`config.mk`:
```
export PLATFORM = ihp-sg13g2
export DESIGN_NAME = mtm_alu_resp_receiver
export DESIGN_NICKNAME = d
export VERILOG_FILES = /design/src/rtl/mtm_alu_resp_receiver_pkg.sv /design/src/rtl/mtm_alu_resp_receiver_crc3.sv /design/src/rtl/mtm_alu_resp_receiver.sv
export SDC_FILE = /design/constraint.sdc
export NUM_CORES = 1
export LEC_CHECK = 0
export ABC_AREA = 1
export BUFFER_PORTS_ARGS = -buffer_cell sg13g2_buf_4
export CAP_MARGIN = 20
export CORE_ASPECT_RATIO = 1.25
export CORE_MARGIN = 25
export CORE_UTILIZATION = 40
export DETAILED_ROUTE_END_ITERATION = 16
export HOLD_SLACK_MARGIN = 0.12
export PLACE_DENSITY = 0.69
export SYNTH_ARGS = -nofsm -noshare
export SYNTH_HDL_FRONTEND = slang
export SYNTH_SLANG_ARGS = --single-unit
```
`constraint.sdc`:
```
create_clock -name clk -period 1.37 [get_ports clk]
set_input_delay 0 -clock clk [delete_from_list [all_inputs] [get_ports clk]]
set_output_delay 0 -clock clk [all_outputs]
set_load 0.03 [all_outputs]
```
`src/rtl/mtm_alu_resp_receiver_pkg.sv`:
```
// Shared constants and types for the ALU response receiver.
// Latency: n/a (declarations only).
// Backpressure: n/a; the serial line cannot be stalled.
package mtm_alu_resp_receiver_pkg;

  // Packet framing: start bit, type bit, 8 payload bits, stop bit
  localparam int PKT_LEN         = 11;
  localparam int PKT_SHIFT_BITS  = PKT_LEN - 1;
  localparam int FRAME_DATA_PKTS = 4;

  // CRC x^3 + x + 1 (top term implicit), non-reflected
  localparam logic [2:0] CRC_POLY    = 3'b011;
  localparam logic [2:0] CRC_INIT    = 3'b000;
  localparam int         CRC_MSG_LEN = 37;

  typedef enum logic {
    PKT_DATA = 1'b0,
    PKT_CTRL = 1'b1
  } pkt_type_e;

  typedef enum logic [1:0] {
    ST_IDLE  = 2'd0,
    ST_SHIFT = 2'd1,
    ST_CHECK = 2'd2
  } state_e;

  // One serial CRC step: shift in one message bit, MSB first
  function automatic logic [2:0] crc3_step(input logic [2:0] crc, input logic bit_in);
    logic [2:0] shifted;
    shifted = {crc[1:0], 1'b0};
    return (crc[2] ^ bit_in) ? (shifted ^ CRC_POLY) : shifted;
  endfunction

endpackage

```
`src/rtl/mtm_alu_resp_receiver_crc3.sv`:
```
// 3-bit CRC over {result, 1'b0, flags}, MSB first, for result-frame checking.
// Latency: purely combinational.
// Backpressure: none.
module mtm_alu_crc3
  import mtm_alu_resp_receiver_pkg::*;
(
  input  logic [31:0] data,
  input  logic [3:0]  flags,
  output logic [2:0]  crc
);

  logic [CRC_MSG_LEN-1:0] msg;
  logic [2:0]             acc;

  // Walk the 37-bit message from its MSB down through the serial divider
  always_comb begin
    msg = {data, 1'b0, flags};
    acc = CRC_INIT;
    for (int i = CRC_MSG_LEN - 1; i >= 0; i--) begin
      acc = crc3_step(acc, msg[i]);
    end
    crc = acc;
  end

endmodule

```
`src/rtl/mtm_alu_resp_receiver.sv`:
```
// Decodes serial ALU response frames (4 data + 1 control packet, or 1 error control packet).
// Latency: valid/frame_error pulse in the cycle after the stop bit; timeout on 65th idle line cycle.
// Backpressure: none, the line is free-running; optional CRC/parity check via MTM_ALU_RX_CRC_CHECK_EN.
module mtm_alu_resp_receiver
  import mtm_alu_resp_receiver_pkg::*;
#(
  parameter int TIMEOUT_CYCLES = 64
)
(
  input  logic        clk,
  input  logic        rst,
  input  logic        sin,
  output logic        valid,
  output logic [31:0] result,
  output logic [3:0]  flags,
  output logic [5:0]  err_flags,
  output logic        is_error,
  output logic        crc_ok,
  output logic        frame_error
);

  localparam int IDLE_W = $clog2(TIMEOUT_CYCLES + 1);

  state_e            state_q;
  state_e            state_n;
  logic [3:0]        bit_cnt_q;
  logic [9:0]        shreg_q;
  logic [2:0]        pkt_cnt_q;
  logic [31:0]       data_buf_q;
  logic [IDLE_W-1:0] idle_cnt_q;

  logic [31:0]       result_q;
  logic [3:0]        flags_q;
  logic [5:0]        err_flags_q;
  logic              is_error_q;

  // Packet fields as captured after the 10 post-start bits
  pkt_type_e         pkt_type;
  logic [7:0]        payload;
  logic              pkt_stop;

  // Per-cycle decisions from the evaluation logic
  logic              store_byte;
  logic              upd_res;
  logic              upd_err;
  logic              pkt_bad;
  logic              idle_open;
  logic              timeout;

  assign pkt_type = pkt_type_e'(shreg_q[9]);
  assign payload  = shreg_q[8:1];
  assign pkt_stop = shreg_q[0];

  // Line is idle while a frame is open; the evaluation cycle already counts as
  // the first idle cycle, so the timeout fires on the TIMEOUT_CYCLES-th IDLE cycle
  assign idle_open = (state_q == ST_IDLE) && sin && (pkt_cnt_q != 3'd0);

  // State register, reset wins over any packet in flight
  always_ff @(posedge clk) begin
    if (rst) state_q <= ST_IDLE;
    else     state_q <= state_n;
  end

  // Next state: a start bit may already be on the line during the evaluation cycle
  always_comb begin
    state_n = state_q;
    case (state_q)
      ST_IDLE:  if (!sin) state_n = ST_SHIFT;
      ST_SHIFT: if (bit_cnt_q == 4'(PKT_SHIFT_BITS - 1)) state_n = ST_CHECK;
      ST_CHECK: state_n = sin ? ST_IDLE : ST_SHIFT;
      default:  state_n = ST_IDLE;
    endcase
  end

  // Evaluate the captured packet against the frame sequence rules, plus the idle timeout
  always_comb begin
    store_byte = 1'b0;
    upd_res    = 1'b0;
    upd_err    = 1'b0;
    pkt_bad    = 1'b0;
    timeout    = 1'b0;
    if (!rst) begin
      if (state_q == ST_CHECK) begin
        if (!pkt_stop) begin
          pkt_bad = 1'b1;
        end else if (pkt_type == PKT_DATA) begin
          if (pkt_cnt_q < 3'(FRAME_DATA_PKTS)) store_byte = 1'b1;
          else                                 pkt_bad    = 1'b1;
        end else if (!payload[7]) begin
          if (pkt_cnt_q == 3'(FRAME_DATA_PKTS)) upd_res = 1'b1;
          else                                  pkt_bad = 1'b1;
        end else begin
          if (pkt_cnt_q == 3'd0) upd_err = 1'b1;
          else                   pkt_bad = 1'b1;
        end
      end
      if (idle_open && (idle_cnt_q == IDLE_W'(TIMEOUT_CYCLES - 1))) timeout = 1'b1;
    end
    valid       = upd_res | upd_err;
    frame_error = pkt_bad | timeout;
  end

  // Bit capture: shift the line in while in SHIFT, count the 10 post-start bits
  always_ff @(posedge clk) begin
    if (rst) begin
      bit_cnt_q <= 4'd0;
      shreg_q   <= 10'd0;
    end else if (state_q == ST_SHIFT) begin
      bit_cnt_q <= bit_cnt_q + 4'd1;
      shreg_q   <= {shreg_q[8:0], sin};
    end else begin
      bit_cnt_q <= 4'd0;
    end
  end

  // Frame progress: count data packets, drop the partial frame on any error or completion
  always_ff @(posedge clk) begin
    if (rst) begin
      pkt_cnt_q  <= 3'd0;
      data_buf_q <= 32'd0;
    end else begin
      if (frame_error || upd_res) pkt_cnt_q <= 3'd0;
      else if (store_byte)        pkt_cnt_q <= pkt_cnt_q + 3'd1;
      if (store_byte) data_buf_q <= {data_buf_q[23:0], payload};
    end
  end

  // Idle run length while a frame is open
  always_ff @(posedge clk) begin
    if (rst || !idle_open || timeout) idle_cnt_q <= '0;
    else                              idle_cnt_q <= idle_cnt_q + IDLE_W'(1);
  end

  // New fields show up with the valid pulse, otherwise the last decoded frame is held
  always_comb begin
    result    = upd_res ? data_buf_q   : result_q;
    flags     = upd_res ? payload[6:3] : flags_q;
    err_flags = upd_err ? payload[6:1] : err_flags_q;
    is_error  = upd_res ? 1'b0 : (upd_err ? 1'b1 : is_error_q);
  end

  // Held copies of the decoded fields
  always_ff @(posedge clk) begin
    if (rst) begin
      result_q    <= 32'd0;
      flags_q     <= 4'd0;
      err_flags_q <= 6'd0;
      is_error_q  <= 1'b0;
    end else begin
      result_q    <= result;
      flags_q     <= flags;
      err_flags_q <= err_flags;
      is_error_q  <= is_error;
    end
  end

`ifdef MTM_ALU_RX_CRC_CHECK_EN
  logic [2:0] crc_calc;
  logic       crc_ok_q;

  mtm_alu_crc3 u_crc3 (
    .data  (data_buf_q),
    .flags (payload[6:3]),
    .crc   (crc_calc)
  );

  // Result frames compare the CRC field, error frames need even parity over the payload
  always_comb begin
    if (upd_res)      crc_ok = (crc_calc == payload[2:0]);
    else if (upd_err) crc_ok = ~^payload;
    else              crc_ok = crc_ok_q;
  end

  // Held copy of the check result
  always_ff @(posedge clk) begin
    if (rst) crc_ok_q <= 1'b0;
    else     crc_ok_q <= crc_ok;
  end
`else
  // Without checking, the parity bit carries no information for this block
  logic parity_unused;
  assign parity_unused = payload[0];
  assign crc_ok        = 1'b1;
`endif

endmodule

```
==> results of run 1 <==
## critical path, cell delays in order, from the launching register on
cell and delay (ns):
dfrbpq_2 0.19, inv_2 0.03, nor3_2 0.11, and2_2 0.14, nand2_2 0.06, buf_8 0.09, buf_8 0.08, buf_8 0.08
nor2_2 0.08, a21oi_2 0.05, inv_2 0.04, buf_8 0.08
## cells in the mapped netlist (5+ instances only)
master | count | area [µm²]
nor2_1 | 57 | 413.7
nor2_2 | 45 | 489.9
nand3_1 | 6 | 54.43
buf_2 | 5 | 45.36
o21ai_1 | 44 | 399.2
a21oi_2 | 32 | 464.5
inv_1 | 99 | 538.9
nor2b_1 | 6 | 54.43
nand2_1 | 14 | 101.6
nor3_1 | 9 | 81.65
buf_1 | 11 | 79.83
a21oi_1 | 55 | 499.0
dfrbpq_1 | 101 | 4948
buf_8 | 5 | 117.9
## power by group
| group | internal, mW | switching (mW) |
|---|---|---|
| combinational | 0.0306 | 0.104 |
| sequential | 4.03 | 0.0157 |
| clock | 1.77 | 0.868 |
| total | 5.83 | 0.988 |
## kinds of logic after synthesis
| family | after synthesis | share of synthesized area, % |
|---|---|---|
| simple gates | 145 | 14.90 |
| compound gates | 132 | 15.95 |
| buf+inv | 127 | 11.25 |
| flops | 101 | 57.47 |
| xor+xnor | 2 | 0.3372 |
| other cells | 1 | 0.08430 |
## final cells by class
cell class / instances / area [µm²]
Clock buffer: 17 / 749.3
Clock inverter: 11 / 59.88
Fill cell: 1186 / 9502
Inverter: 100 / 602.4
Multi-Input combinational cell: 279 / 2762
Sequential cell: 101 / 4953
Tie cell: 102 / 740.3
Timing Repair Buffer: 119 / 1853
## worst paths after layout
| kind | startpoint | end | slack (ns) | cells past startpoint |
|---|---|---|---|---|
| min reg2reg | idle_cnt_q[0] | idle_cnt_q[0] | 0.29 | 1 |
| min | rst | result_q[3] | 0.26 | 3 |
| max | state_q[1] | result[21] | 0.04 | 11 |
| max reg2reg | state_q[1] | data_buf_q[13] | 0.16 | 9 |
## stage by stage
step                      area, µm²  hold slack (ns)  utilization [%]
after floorplan                9342           0.1350                -
after global placement         9970           0.1878            46.98
after detailed placement       9970           0.1914            46.98
after CTS                     11260           0.2501            53.06
after global routing          11720           0.2560            55.22
final                         11720           0.2570            55.22
## timing repair
action	in CTS	in global routing
endpoints found under the setup margin	40	43
pin swaps	4	22
setup buffers	14	15
endpoints found under the hold margin	16	0
gates resized for setup	51	61
hold buffers	2	0
## state kept, by name, summed over array words and instances (netlist names), 2 cells and up
signal and cells:
pkt_cnt_q 3, state_q 2, shreg_q 10, err_flags_q 6
bit_cnt_q 4, result_q 32, idle_cnt_q 7, data_buf_q 32
flags_q 4
## metal layers
| metal | up-vias | wire, µm | GRT usage, % |
|---|---|---|---|
| Metal5 | - | 0 | 0 |
| Metal4 | 0 | 203 | 0 |
| Metal3 | 32 | 4858 | 6.548 |
| Metal2 | 1494 | 9108 | 14.44 |
| Metal1 | 2003 | - | - |
==> impl_metrics.json, run 1 <==
{
  "viasPerCell": 4.841,
  "yosysWarnings": 1,
  "grt_pass1_wl_um": 22260,
  "final_cell_mix": "102 x tiehi, 98 x dfrbpq_1, 79 x inv_1, 51 x nor2_1, 51 x nor2_2",
  "drv_fanout": 1,
  "setup_ws_ns": 0.04032,
  "final.setup.tns_ns": 0,
  "syn2layout_area_growth_pct": 36.12,
  "wl_per_cell_um": 19.44,
  "overflow": 0,
  "final_common_cell": "tiehi",
  "relSlewSlack_pct": 91.28,
  "die_area_mm2": 0.03879,
  "cp_max_fo": 5,
  "crit_arrival_ns": 1.33,
  "grt_max_degree": 17,
  "synthFlopType": "dfrbpq_1",
  "place_hpwl_um": 10910,
  "io_buffers": 47,
  "fin_crit_sh_pct": 97.06,
  "min_path_type": "in -> reg",
  "ctsHtreeMaxLevel": 4,
  "cp-end-kind": "primary output",
  "path_class": "reg -> out",
  "tightest_slew_ns": 0.2187,
  "rsz0062_at_grt": "yes",
  "peakVddDrop_uv": 9555,
  "path_clk_slew_ns": 0.03,
  "p_leak_nw": 677.8,
  "maxCapViolations": 0,
  "drv_slew": 0,
  "drt_pass1_iterations": 4,
  "clockBufferDepth": 2,
  "synthesis.area_mm2": 0.008609,
  "final_cell_count_no_fill": 729,
  "cp.required_ns": 1.37,
  "violations": "fanout limit",
  "yosysSeqAreaShare_pct": 57.47,
  "drtIter0Drc": 144,
  "ys_seq_elements": 101,
  "p_per_area_mw_per_mm2": 581.6,
  "skew_ns": 0.008468,
  "design.core.area_mm2": 0.02122,
  "clock_latency_ns": 0.30,
  "synth.avg_cell_area_um2": 16.95,
  "detail-route-antenna-nets": 0,
  "fmax_mhz": 752.1,
  "antenna_cells": 0,
  "cts_tree": "done",
  "syn_inst": 508,
  "critPathLaunchType": "flip-flop",
  "finalPower_mw": 6.816,
  "initial_core_util_pct": 40.57,
  "grtUsageTotal_pct": 5.000,
  "synth.distinct_cells": 25,
  "routed_wl_um": 14170,
  "place_congestion": 0.4782,
  "num_rows": 43,
  "cts_made_buffers": 17,
  "die_x_um": 181.2,
  "drcViolationCount": 0,
  "pre_cts_ws_ns": 0.1063,
  "antenna_found_initial": 0,
  "hold_viol": 0,
  "die_h_um": 214.0,
  "cts_num_sinks": 101,
  "setup-violations-final": 0,
  "layout-drive-gt1-share_pct": 30.32,
  "pin_count": 49,
  "dr_total_vias": 3529,
  "outcome": "finished with violations",
  "period_minus_slack_ns": 1.330,
  "nWellTaps": 0,
  "grt_pass1_vias": 3642,
  "cts_root_buf": "buf_8",
  "final_nets": 723,
  "dp.cells": 670
}
(Power assumes the default switching activity.)
==> inputs of run 2 (changes only) <==
--- a/config.mk
+++ b/config.mk
@@ -14,6 +14,7 @@
 export DETAILED_ROUTE_END_ITERATION = 16
 export HOLD_SLACK_MARGIN = 0.12
 export PLACE_DENSITY = 0.69
+export SKIP_CTS_REPAIR_TIMING = 1
 export SYNTH_ARGS = -nofsm -noshare
 export SYNTH_HDL_FRONTEND = slang
 export SYNTH_SLANG_ARGS = --single-unit
==> constraint.sdc (replaced) <==
create_clock -name clk -period 1.37 [get_ports clk]
set_input_delay 0.137 -clock clk [delete_from_list [all_inputs] [get_ports clk]]
set_output_delay 0.137 -clock clk [all_outputs]
set_load 0.03 [all_outputs]
==> run 2 against run 1 <==
Net effect:
- the run ends with fanout limit, setup timing unresolved
- sequential share of layout area decreased by 0.69 points
- total power increased by 0.11%
- routed wire length increased by 2.3%
- cell area increased by 1.6%
- final cell count increased by 3.4%
- core utilization increased by 0.90 points
- maximum frequency decreased by 11%
- die area unchanged
- via count increased by 2.4%
- clock skew decreased by 0.0047 ns
- sequential power about the same
- critical path type unchanged
- critical endpoint is now result[14]
==> impl_metrics.json, run 2 (synthesis results as in run 1) <==
{
  "outcome": "finished with violations",
  "violations": "fanout limit, setup timing",
  "skew_ns": 0.003738,
  "final_common_cell": "tiehi",
  "num_rows": 43,
  "crit_path_max_incr_delay_ns": 0.20,
  "final_nets": 748,
  "antenna_cells": 0,
  "dp.cells": 695,
  "final.fill_count": 1155,
  "grt_pass1_vias": 3686,
  "layout-drive-gt1-share_pct": 30.64,
  "finalPower_mw": 6.823,
  "viasPerCell": 4.792,
  "overflow": 0,
  "drv_slew": 0,
  "critPathLaunchType": "flip-flop",
  "cts_made_buffers": 17,
  "detail-route-antenna-nets": 0,
  "p_leak_nw": 670.3,
  "metal4WireLength_um": 178,
  "wl_metal3_um": 5058,
  "setup_ws_ns": -0.1236,
  "p_per_area_mw_per_mm2": 572.9,
  "slowest_stage": "dfrbpq_2",
  "rsz0062_at_grt": "yes",
  "fmax_mhz": 669.5,
  "wl_metal2_um": 9254,
  "initial_core_util_pct": 40.57,
  "crit_arrival_ns": 1.36,
  "rrSetupSlack_ns": 0.09,
  "cp.required_ns": 1.23,
  "postPlaceCellArea_mm2": 0.01012,
  "wl_per_cell_um": 19.22,
  "reg_top3": "data_buf_q (32), result_q (32), shreg_q (10)",
  "final.setup.tns_ns": -4.115,
  "path_cells": "inv_2 -> nor3_2 -> and2_2 -> nand2_2 -> buf_8 -> buf_8 -> nor2_2 -> a21oi_2 -> inv_2 -> buf_8",
  "drv_fanout": 1,
  "final_cell_mix": "102 x tiehi, 99 x dfrbpq_1, 72 x inv_1, 72 x buf_1",
  "final_cell_count_no_fill": 754,
  "dr_total_vias": 3613,
  "min_from": "sin",
  "tightest_slew_ns": 0.2441,
  "cts_root_buf": "buf_8",
  "drt_pass1_iterations": 4,
  "syn2layout_area_growth_pct": 38.33,
  "die_h_um": 214.0,
  "grt_pass1_wl_um": 22440,
  "clockBufferDepth": 2,
  "cts_tree": "done",
  "path_class": "reg -> out",
  "die_area_mm2": 0.03879,
  "antenna_found_initial": 0,
  "rr_startpoint": "state_q[1]",
  "grt_max_degree": 17,
  "regArea_mm2": 0.004952,
  "maxCapViolations": 0,
  "min_path_type": "in -> reg",
  "period_minus_slack_ns": 1.494,
  "place_congestion": 0.4718,
  "crit_path_frequent_cell": "buf_8",
  "setup-violations-final": 44,
  "pin_count": 49,
  "crit_path_start": "state_q[1]",
  "nWellTaps": 0,
  "multi_input_area_mm2": 0.002789,
  "relSlewSlack_pct": 90.27,
  "hold_viol": 0,
  "clock_latency_ns": 0.29,
  "io_buffers": 47,
  "design.core.area_mm2": 0.02122,
  "die_x_um": 181.2,
  "path_clk_slew_ns": 0.03,
  "peakVddDrop_uv": 15050,
  "ctsHtreeMaxLevel": 4,
  "whs_ns": 0.1086,
  "grtUsageTotal_pct": 5.048,
  "drcViolationCount": 0,
  "place_hpwl_um": 11160,
  "cts_num_sinks": 101,
  "fin_crit_sh_pct": 109.0,
  "routed_wl_um": 14490,
  "cp_max_fo": 8,
  "drtIter0Drc": 163,
  "stdcell_area_mm2": 0.01191,
  "cp-end-kind": "primary output"
}
[run 2: report_power, final]
group          internal (mW)  switching (mW)
sequential              4.03          0.0145
combinational         0.0321           0.108
clock                   1.77           0.872
total                   5.83           0.995
[run 2: per-stage QoR]
| step | worst slack (ns) | util (%) |
|---|---|---|
| after detailed placement | 0.06889 | 47.71 |
| after global placement | 0.1448 | 47.64 |
| final | -0.1236 | 56.12 |
| after CTS | -0.2563 | 51.52 |
| after global routing | -0.2074 | 56.12 |
| after floorplan | 0.2925 | - |
[run 2: critical path: cells and delay by family (launching register included)]
kind	cells	cell delay, ns
AOI/OAI and AO/OA	1	0.05
DFF	1	0.20
buffers and inverters	5	0.35
and+or+nand+nor	4	0.45
[run 2: worst paths after layout]
check | endpoint | cells past startpoint
max | result[14] | 10
min | state_q[0] | 4
max reg2reg | data_buf_q[14] | 10
min reg2reg | idle_cnt_q[0] | 1
[run 2: layer usage]
| metal | vias up | track usage [%] | part of all wire (%) |
|---|---|---|---|
| Metal3 | 43 | 6.831 | 35 |
| Metal5 | - | 0 | 0 |
| Metal4 | 0 | 0 | 1.2 |
| Metal2 | 1518 | 14.29 | 64 |
| Metal1 | 2052 | - | - |
[run 2: cell type report]
type / count / share of cell area, %
sequential: 101 / 41.58
multi-input combinational: 279 / 23.42
timing repair buffer: 144 / 16.83
clock buffer: 17 / 6.292
tie: 102 / 6.216
inverter: 100 / 5.165
clock inverter: 11 / 0.5027
==> inputs of run 3 (changes only) <==
==> constraint.sdc (replaced) <==
create_clock -name clk -period 1.4 [get_ports clk]
set_input_delay 0.14 -clock clk [delete_from_list [all_inputs] [get_ports clk]]
set_output_delay 0.14 -clock clk [all_outputs]
set_load 0.03 [all_outputs]
==> run 3 against run 2 <==
Net effect:
- critical path depth did not move
- the run still ends with fanout limit, setup timing unresolved
- highest routed layer is now Metal5
- clock power fell by 2%
- first-iteration DRC count fell by 8.6%
- largest cell class unchanged
- count of clock-buffer cells in the layout did not move
- register-to-register slack improved by 0.06 ns
- clock skew rose by 0.013 ns
- sequential cell count did not move
- sequential power fell by 2%
- routed wire length rose by 1.8%
- critical endpoint is now result[6]
- setup slack got worse by 0.012 ns
==> impl_metrics.json, run 3 (synthesis results as in run 1) <==
{
  "ctsHtreeMaxLevel": 4,
  "metal4WireLength_um": 283,
  "grtUsagemetal3_pct": 6.690,
  "wl_metal3_um": 5014,
  "setup-violations-final": 37,
  "final.fill_count": 1135,
  "slowest_stage": "dfrbpq_2",
  "cp-end-kind": "primary output",
  "design.core.area_mm2": 0.02122,
  "path_class": "reg -> out",
  "wl_per_cell_um": 19.64,
  "drt_pass1_iterations": 4,
  "hold_depth": 4,
  "drcViolationCount": 0,
  "outcome": "finished with violations",
  "grtUsageTotal_pct": 5.023,
  "maxCapViolations": 0,
  "final_nets": 745,
  "die_x_um": 181.2,
  "p_leak_nw": 664.4,
  "rsz0062_at_grt": "yes",
  "cp.required_ns": 1.26,
  "grt-busiest-layer": "Metal2",
  "num_rows": 43,
  "path_clk_slew_ns": 0.03,
  "wl_metal2_um": 9444,
  "reg2reg_depth": 11,
  "antenna_cells": 0,
  "final_common_cell": "tiehi",
  "path_cells": "nor2_1 -> nand3_1 -> inv_2 -> nand2_2 -> buf_8 -> buf_2 -> nor2_2 -> a21oi_2 -> inv_2 -> buf_8",
  "setup_ws_ns": -0.1357,
  "reg_top3": "data_buf_q (32), result_q (32), shreg_q (10)",
  "cts_made_buffers": 17,
  "drv_slew": 0,
  "critPathLaunchType": "flip-flop",
  "multi_input_area_mm2": 0.002801,
  "grt_pass1_vias": 3610,
  "pin_count": 49,
  "use_metal4_pct": 0,
  "tightest_slew_ns": 0.2270,
  "clock_latency_ns": 0.31,
  "crit_arrival_ns": 1.40,
  "finalPower_mw": 6.675,
  "violations": "fanout limit, setup timing",
  "cts_num_sinks": 101,
  "place_hpwl_um": 11230,
  "fmax_mhz": 651.2,
  "overflow": 0,
  "relSlewSlack_pct": 90.95,
  "grt_max_degree": 17,
  "drtIter0Drc": 149,
  "die_h_um": 214.0,
  "fin_crit_sh_pct": 109.7,
  "grt_pass1_wl_um": 22260,
  "nWellTaps": 0,
  "antenna_found_initial": 0,
  "regArea_mm2": 0.004959,
  "clockBufferDepth": 2,
  "cts_root_buf": "buf_8",
  "place_congestion": 0.4760,
  "routed_wl_um": 14750,
  "final_cell_mix": "102 x tiehi, 95 x dfrbpq_1, 66 x inv_1, 66 x buf_1",
  "dr_total_vias": 3613,
  "crit_path_max_incr_delay_ns": 0.20,
  "drv_fanout": 1,
  "detail-route-antenna-nets": 0,
  "p_per_area_mw_per_mm2": 550.1,
  "skew_ns": 0.01660,
  "viasPerCell": 4.811,
  "syn2layout_area_growth_pct": 40.95,
  "initial_core_util_pct": 40.57,
  "metal2_usage_pct": 14.36,
  "die_area_mm2": 0.03879,
  "rrSetupSlack_ns": 0.15,
  "final.setup.tns_ns": -3.552,
  "io_buffers": 47,
  "peakVddDrop_uv": 12800,
  "hold_viol": 0,
  "min_path_type": "in -> reg",
  "cp_max_fo": 8,
  "layout-drive-gt1-share_pct": 32.76,
  "period_minus_slack_ns": 1.536,
  "cts_tree": "done"
}
==> run 3: final cells by class <==
cell class                      count  share of cell area, %
Clock buffer                       17                  6.175
Clock inverter                     11                 0.4934
Inverter                          100                  5.158
Multi-Input combinational cell    279                  23.09
Sequential cell                   101                  40.86
Tie cell                          102                  6.100
Timing Repair Buffer              141                  18.12
==> run 3: metal layers <==
layer	part of all wire, %	vias to the layer above
Metal5	0.041	-
Metal4	1.9	2
Metal3	34	48
Metal2	64	1519
Metal1	-	2044
==> run 3: path summary, 6_finish.rpt <==
path | to | startpoint
setup / recovery | result[6] | pkt_cnt_q[0]
hold reg to reg | idle_cnt_q[0] | idle_cnt_q[0]
setup reg to reg | flags_q[1] | pkt_cnt_q[0]
hold / removal | data_buf_q[3] | rst
==> run 3: worst max-delay path: cells and delay by family, from the launching register on <==
family	cells	cell delay, ns
compound gates	1	0.05
buf+inv	5	0.41
flops	1	0.20
simple gates	4	0.45
==> run 3: through the flow <==
step	util [%]	area [µm²]	worst slack, ns	cells	hold WS (ns)
2_1_floorplan	-	9342	0.3195	609	0.2596
3_3_place_gp	47.38	10050	0.1644	686	0.2723
3_5_place_dp	47.38	10050	0.1290	686	0.2815
4_1_cts	51.19	10860	-0.2126	714	0.07973
5_1_grt	57.18	12130	-0.2339	751	0.1708
6_report	57.18	12130	-0.1357	751	0.1596
==> run 3: power breakdown <==
group          total [mW]  switching [mW]  internal, mW
Combinational       0.142           0.108        0.0333
Sequential           3.96          0.0147          3.94
Clock                2.58           0.843          1.73
Total                6.67           0.966          5.71
